$ cat src/rtl/chrono_run_controller_if.sv
// Bundle between the chronometer control FSM and the board/datapath side.
// Ports: buttons in, counter/display strobes and status out of the slave.
interface chrono_run_controller_if;
  logic       btn_startstop;
  logic       btn_lapreset;
  logic       count_en;
  logic       count_clr;
  logic       display_freeze;
  logic       lap_capture;
  logic [1:0] run_state;
  logic [3:0] lap_count;

  modport master (
    output btn_startstop,
    output btn_lapreset,
    input  count_en,
    input  count_clr,
    input  display_freeze,
    input  lap_capture,
    input  run_state,
    input  lap_count
  );

  modport slave (
    input  btn_startstop,
    input  btn_lapreset,
    output count_en,
    output count_clr,
    output display_freeze,
    output lap_capture,
    output run_state,
    output lap_count
  );
endinterface

$ cat src/rtl/chrono_run_controller.sv
// Start/stop/lap chronometer control FSM with button sync, edge and lockout.
// Ports: clk_ms, reset (sync, active-high), bus (slave): btn_startstop,
// btn_lapreset in; count_en, count_clr, display_freeze, lap_capture,
// run_state[1:0], lap_count[3:0] out.
// Optional: define CHRONO_LAP_COUNTER_EN to build the saturating lap counter.
module chrono_run_controller #(
  parameter int CLK_DIV    = 25000,
  parameter int LOCKOUT_MS = 100
) (
  input  logic                    clk_ms,
  input  logic                    reset,
  chrono_run_controller_if.slave  bus
);

  localparam int DW = (CLK_DIV > 1) ? $clog2(CLK_DIV) : 1;
  localparam logic [DW-1:0] DIV_LAST = DW'(CLK_DIV - 1);
  localparam logic [7:0] LOCK_LAST = 8'(LOCKOUT_MS - 1);

  typedef enum logic [1:0] {
    IDLE    = 2'd0,
    RUNNING = 2'd1,
    LAP     = 2'd2,
    STOPPED = 2'd3
  } state_t;

  logic [DW-1:0] div;
  logic          tick;

  assign tick = (div == DIV_LAST);

  always_ff @(posedge clk_ms) begin
    if (reset)     div <= '0;
    else if (tick) div <= '0;
    else           div <= div + 1'b1;
  end

  // Bit 0 = Start/Stop, bit 1 = Lap/Reset.
  logic [1:0]      raw;
  logic [1:0]      sync1;
  logic [1:0]      sync2;
  logic [1:0]      dly;
  logic [1:0]      armed;
  logic [1:0]      press;
  logic [1:0][7:0] lock_cnt;

  assign raw   = {bus.btn_lapreset, bus.btn_startstop};
  assign press = sync2 & ~dly & armed;

  always_ff @(posedge clk_ms) begin
    if (reset) begin
      sync1    <= '0;
      sync2    <= '0;
      dly      <= '0;
      armed    <= '1;
      lock_cnt <= '0;
    end else begin
      sync1 <= raw;
      sync2 <= sync1;
      dly   <= sync2;
      for (int i = 0; i < 2; i++) begin
        if (press[i]) begin
          armed[i]    <= 1'b0;
          lock_cnt[i] <= '0;
        end else if (!armed[i] && tick) begin
          lock_cnt[i] <= lock_cnt[i] + 8'd1;
          // Re-arm as the count reaches LOCKOUT_MS.
          if (lock_cnt[i] == LOCK_LAST) armed[i] <= 1'b1;
        end
      end
    end
  end

  logic   ss;
  logic   lr;
  state_t state;
  state_t state_nx;
  logic   clr_nx;
  logic   cap_nx;

  assign ss = press[0];
  assign lr = press[1];

  // Start/Stop is tested first everywhere, so it wins a same-cycle tie.
  always_comb begin
    state_nx = state;
    clr_nx   = 1'b0;
    cap_nx   = 1'b0;
    unique case (state)
      IDLE: begin
        if (ss)      state_nx = RUNNING;
        else if (lr) clr_nx   = 1'b1;
      end
      RUNNING: begin
        if (ss) begin
          state_nx = STOPPED;
        end else if (lr) begin
          state_nx = LAP;
          cap_nx   = 1'b1;
        end
      end
      LAP: begin
        if (ss)      state_nx = STOPPED;
        else if (lr) state_nx = RUNNING;
      end
      STOPPED: begin
        if (ss) begin
          state_nx = RUNNING;
        end else if (lr) begin
          state_nx = IDLE;
          clr_nx   = 1'b1;
        end
      end
      default: state_nx = IDLE;
    endcase
  end

  logic count_en;
  logic count_clr;
  logic display_freeze;
  logic lap_capture;

  always_ff @(posedge clk_ms) begin
    if (reset) begin
      state          <= IDLE;
      count_en       <= 1'b0;
      count_clr      <= 1'b0;
      display_freeze <= 1'b0;
      lap_capture    <= 1'b0;
    end else begin
      state          <= state_nx;
      count_en       <= (state_nx == RUNNING) || (state_nx == LAP);
      count_clr      <= clr_nx;
      display_freeze <= (state_nx == LAP);
      lap_capture    <= cap_nx;
    end
  end

  assign bus.run_state      = state;
  assign bus.count_en       = count_en;
  assign bus.count_clr      = count_clr;
  assign bus.display_freeze = display_freeze;
  assign bus.lap_capture    = lap_capture;

`ifdef CHRONO_LAP_COUNTER_EN
  logic [3:0] laps;
  logic       lap_inc;

  assign lap_inc = (state == RUNNING) && (state_nx == LAP);

  always_ff @(posedge clk_ms) begin
    if (reset)                         laps <= '0;
    else if (clr_nx)                   laps <= '0;
    else if (lap_inc && laps != 4'hF)  laps <= laps + 4'd1;
  end

  assign bus.lap_count = laps;
`else
  assign bus.lap_count = 4'd0;
`endif

endmodule
$ cat src/flat_wrapper.sv
// flat-port wrapper written by rule: the top's interface ports become plain ports
module chrono_run_controller_flat 
#(
  parameter int CLK_DIV    = 25000,
  parameter int LOCKOUT_MS = 100
)
  (clk_ms, reset, bus_btn_startstop, bus_btn_lapreset, bus_count_en, bus_count_clr, bus_display_freeze, bus_lap_capture, bus_run_state, bus_lap_count);
  chrono_run_controller_if bus_i ();
  input  logic clk_ms;
  input  logic reset;
  input wire logic [$bits(bus_i.btn_startstop)-1:0] bus_btn_startstop;
  input wire logic [$bits(bus_i.btn_lapreset)-1:0] bus_btn_lapreset;
  output wire logic [$bits(bus_i.count_en)-1:0] bus_count_en;
  output wire logic [$bits(bus_i.count_clr)-1:0] bus_count_clr;
  output wire logic [$bits(bus_i.display_freeze)-1:0] bus_display_freeze;
  output wire logic [$bits(bus_i.lap_capture)-1:0] bus_lap_capture;
  output wire logic [$bits(bus_i.run_state)-1:0] bus_run_state;
  output wire logic [$bits(bus_i.lap_count)-1:0] bus_lap_count;
  assign bus_i.btn_startstop = bus_btn_startstop;
  assign bus_i.btn_lapreset = bus_btn_lapreset;
  assign bus_count_en = bus_i.count_en;
  assign bus_count_clr = bus_i.count_clr;
  assign bus_display_freeze = bus_i.display_freeze;
  assign bus_lap_capture = bus_i.lap_capture;
  assign bus_run_state = bus_i.run_state;
  assign bus_lap_count = bus_i.lap_count;
  chrono_run_controller #(.CLK_DIV(CLK_DIV), .LOCKOUT_MS(LOCKOUT_MS)) u_core (.clk_ms(clk_ms), .reset(reset), .bus(bus_i));
endmodule
$ cat config.mk
export PLATFORM = ihp-sg13g2
export DESIGN_NAME = chrono_run_controller_flat
export DESIGN_NICKNAME = d
export VERILOG_FILES = /design/src/rtl/chrono_run_controller_if.sv /design/src/rtl/chrono_run_controller.sv /design/src/flat_wrapper.sv
export SDC_FILE = /design/constraint.sdc
export NUM_CORES = 1
export LEC_CHECK = 0
export BUFFER_PORTS_ARGS = -buffer_cell sg13g2_buf_2
export CAP_MARGIN = 10
export CORE_MARGIN = 25
export CORE_UTILIZATION = 55
export DETAILED_ROUTE_END_ITERATION = 6
export PLACE_DENSITY = 0.86
export SLEW_MARGIN = 20
export SYNTH_ARGS = -nofsm -noshare
export SYNTH_HDL_FRONTEND = slang
export SYNTH_SLANG_ARGS = --single-unit
$ cat constraint.sdc
create_clock -name clk_ms -period 2.9 [get_ports clk_ms]
set_input_delay 0.145 -clock clk_ms [delete_from_list [all_inputs] [get_ports clk_ms]]
set_output_delay 0.145 -clock clk_ms [all_outputs]
set_load 0.005 [all_outputs]
==> metrics.md <==
| Metric | Value |
|---|---|
| Status | `finished clean` |
| Die ar. | `0.0193 sq mm` |
| Max-slew headroom | `86.5%` |
| Fin nets | `315` |
| Initial Utilization | `56.7%` |
| Maximum fanout along the worst path | `8` |
| Post-synthesis cell area | `0.00435 sq mm` |
| First-pass GRT wire length | `10.1 mm` |
| Core footprint | `0.00768 sq mm` |
| YS warnings | `1` |
| Initial antenna violation count | `0` |
| Synthesized flop and latch total | `45` |
| Distinct cells, synth | `32` |
| Final Max Slew Viols | `0` |
| Io pins | `14` |
| Bufs on Longest Clock Path | `2` |
| WP depth | `5` |
| Post-Synthesis Cells | `249` |
| Chip Width | `139 um` |
| IO Port Bufs | `9` |
| Data required, critical path | `3020 ps` |
| Cell Area, Placed | `0.00466 sq mm` |
| CP bufs+invs | `1` |
| Routed wire per std cell | `19.2 um` |
| Detail Route Antenna Nets | `0` |
| Worst Setup SP | `u_core.div[0]$_SDFF_PP0_` |
| Max VDD drop | `2060 uV` |
| Top delay family on crit path | `simple AND/OR/NAND/NOR gates` |
| Leak | `200 nW` |
| Syn avg cell area | `17.5 sq um` |
| CP max stage delay | `300 ps` |
| Worst Tran Pin Value | `338 ps` |
| Vias in the first global route | `1744` |
| RR Startpoint | `u_core.div[0]$_SDFF_PP0_` |
| Initial DRC count | `86` |
| Fin. Hold Viols | `0` |
| Max-fanout violation count | `0` |
| Gr ovfl total | `0` |
| GPL Wtd Cong | `0.493` |
| Clock latency at the later pin of the worst-skew pair | `230 ps` |
| Fin Clk Skew | `4.18 ps` |
| CTS tree | `done` |
| Worst path cell trace | `nand3_1 > or4_1 > buf_1 > nor4_1 > mux2_1` |
| Fillers | `383` |
| Fin crit period | `1540 ps` |
| Die Y | `139 um` |
| Post-CTS setup buffers | `0` |
| First-pass iteration count of the detailed router | `4` |
| Number of remaining DRC errors | `0` |
| Root Buffer | `buf_4` |
| Reg2reg end | `u_core.lock_cnt[13]$_SDFFE_PP0P_` |
| N_diodes | `0` |
| Fin area | `0.00481 sq mm` |
| Taps Inserted | `0` |
| Post-synth top area share | `50.6%` |
| Most numerous cell in the Yosys netlist | `dfrbpq_1` |
| Arr. time, crit path | `1650 ps` |
| CTS Hold Buffers Added | `0` |
| H-tree levels | `3` |
| Hold slack | `62.7 ps` |
| Fin crit share | `53.0%` |
| Crit Path Class | `register to register` |
| Worst Setup EP | `u_core.lock_cnt[13]$_SDFFE_PP0P_` |
| Top cells by area, synth | `dfrbpq_1 51%, mux2_1 6.7%, nor2_1 6.5%` |
| Slowest CP cell | `or4_1` |
| Overall routing resource usage | `4.49%` |
| Synth cell count leaders | `45 x dfrbpq_1, 39 x nor2_1, 17 x and2_1` |
| Clk sinks | `45` |
| Dpl hpwl | `4.69 mm` |
| Largest net degree at the start of global routing | `9` |
| Setup slack, reg-to-reg | `1360 ps` |
| Reg2reg path depth | `5` |
| Clock Pin Slew Worst Setup and Hold Paths | `40 ps` |
| Hold WC Path Type | `primary input to register` |
| Pwr dens | `237 mW/mm^2` |
| Prevailing post-synth register cell | `dfrbpq_1` |
| DR vias | `1695` |
| Post-synth top area cell | `dfrbpq_1` |
| RSZ-0062 raised after global routing | `no` |
| Crit start category | `register` |
| FMAX | `0.650 GHz` |
| Share of cells above drive strength 1 | `9.29%` |
| # rows | `23` |
| Max Cap Viol | `0` |
| Total power | `1.14 mW` |
| Num CTS Buffers | `9` |
| Post_cts resized | `0` |
| Total wire length | `5.99 mm` |
| Sequential share of the synthesized area | `50.6%` |
| Final setup viols | `0` |
| CP endpoint kind | `register` |
| Area delta synth->final | `10.5%` |
| DR vias/cell | `5.43` |
| Fin Setup TNS | `0 ps` |
==> sequential cells by signal (all words and copies together), names as in the netlist <==
signal                     cells
u_core.lock_cnt               16
u_core.div                    15
u_core.armed                   2
u_core.bus.run_state           2
u_core.dly                     2
u_core.sync1                   2
u_core.sync2                   2
u_core.bus.count_clr           1
u_core.bus.count_en            1
u_core.bus.display_freeze      1
u_core.bus.lap_capture         1
==> power breakdown <==
group,switching [mW],internal [mW]
logic,0.0260,0.0122
registers,0.00523,0.846
clock network,0.135,0.117
total,0.166,0.975
==> worst min path at each step <==
stage / start / slack [ps] / cells after the start / end
global placement: u_core.sync1[1]$_SDFF_PP0_ / 250 / 1 / u_core.sync2[1]$_SDFF_PP0_
floorplan: reset / 200 / 1 / u_core.bus.run_state[0]$_SDFF_PP0_
CTS: bus_btn_lapreset / 60 / 2 / u_core.sync1[1]$_SDFF_PP0_
global route: bus_btn_lapreset / 40 / 2 / u_core.sync1[1]$_SDFF_PP0_
detailed placement: u_core.sync1[0]$_SDFF_PP0_ / 250 / 1 / u_core.sync2[0]$_SDFF_PP0_
finish: reset / 60 / 2 / u_core.sync2[0]$_SDFF_PP0_
==> kinds of logic after synthesis <==
kind of cell           synth area share (%)
AO/OA/AOI/OAI                          2.42
XOR/XNOR                               4.67
buffers and inverters                  5.17
flip-flops                             50.6
multiplexers                           6.67
other                                 0.333
AND/OR/NAND/NOR                        30.1
==> layer usage <==
metal / global-route usage (%) / vias to the layer above / routed length, um
Metal5: 0 / - / 0
Metal4: 0 / 0 / 39
Metal3: 7.08 / 16 / 2580
Metal2: 11.4 / 731 / 3370
Metal1: - / 948 / -
==> area by class of cell <==
class                      count  area, sq um  area share, %
sequential                    45         2200           45.8
multi-input combinational    180         1910           39.7
tie                           49          356           7.40
timing repair buffer          19          154           3.21
clock buffer                   9          131           2.72
inverter                       7         38.1          0.792
clock inverter                 3         16.3          0.340
==> per-stage QoR <==
step / util [%] / std cells / worst slack, ps
floorplan: - / 296 / 1770
detailed placement: 60.7 / 300 / 1370
finish: 62.6 / 312 / 1360
global placement: 60.7 / 300 / 1460
global route: 62.6 / 312 / 1250
CTS: 62.6 / 312 / 1370
==> cells in the final DEF, fill, tap and decap left out, drive strengths merged <==
cell type	Yosys	routed
nor3	13	13
inv	7	10
or2	8	8
and2	17	17
nor2b	10	10
mux2	16	16
nor2	39	39
xor2	4	4
nand2	13	13
or4	4	4
dfrbpq	45	45
xnor2	10	10
nand2b	3	3
tiehi	1	45
o21ai	4	4
nand3b	2	2
or3	2	2
and3	1	1
nor4	12	12
tielo	1	4
nand3	9	9
nand4	6	6
a21oi	7	7
buf	15	28
==> worst register-to-register path, stage delays in order (launching register included) <==
cell      delay [ps]
dfrbpq_1         230
nand3_1          270
or4_1            310
buf_1            190
nor4_1           220
mux2_1           200
Note: power is estimated with default switching activity, not from simulation.
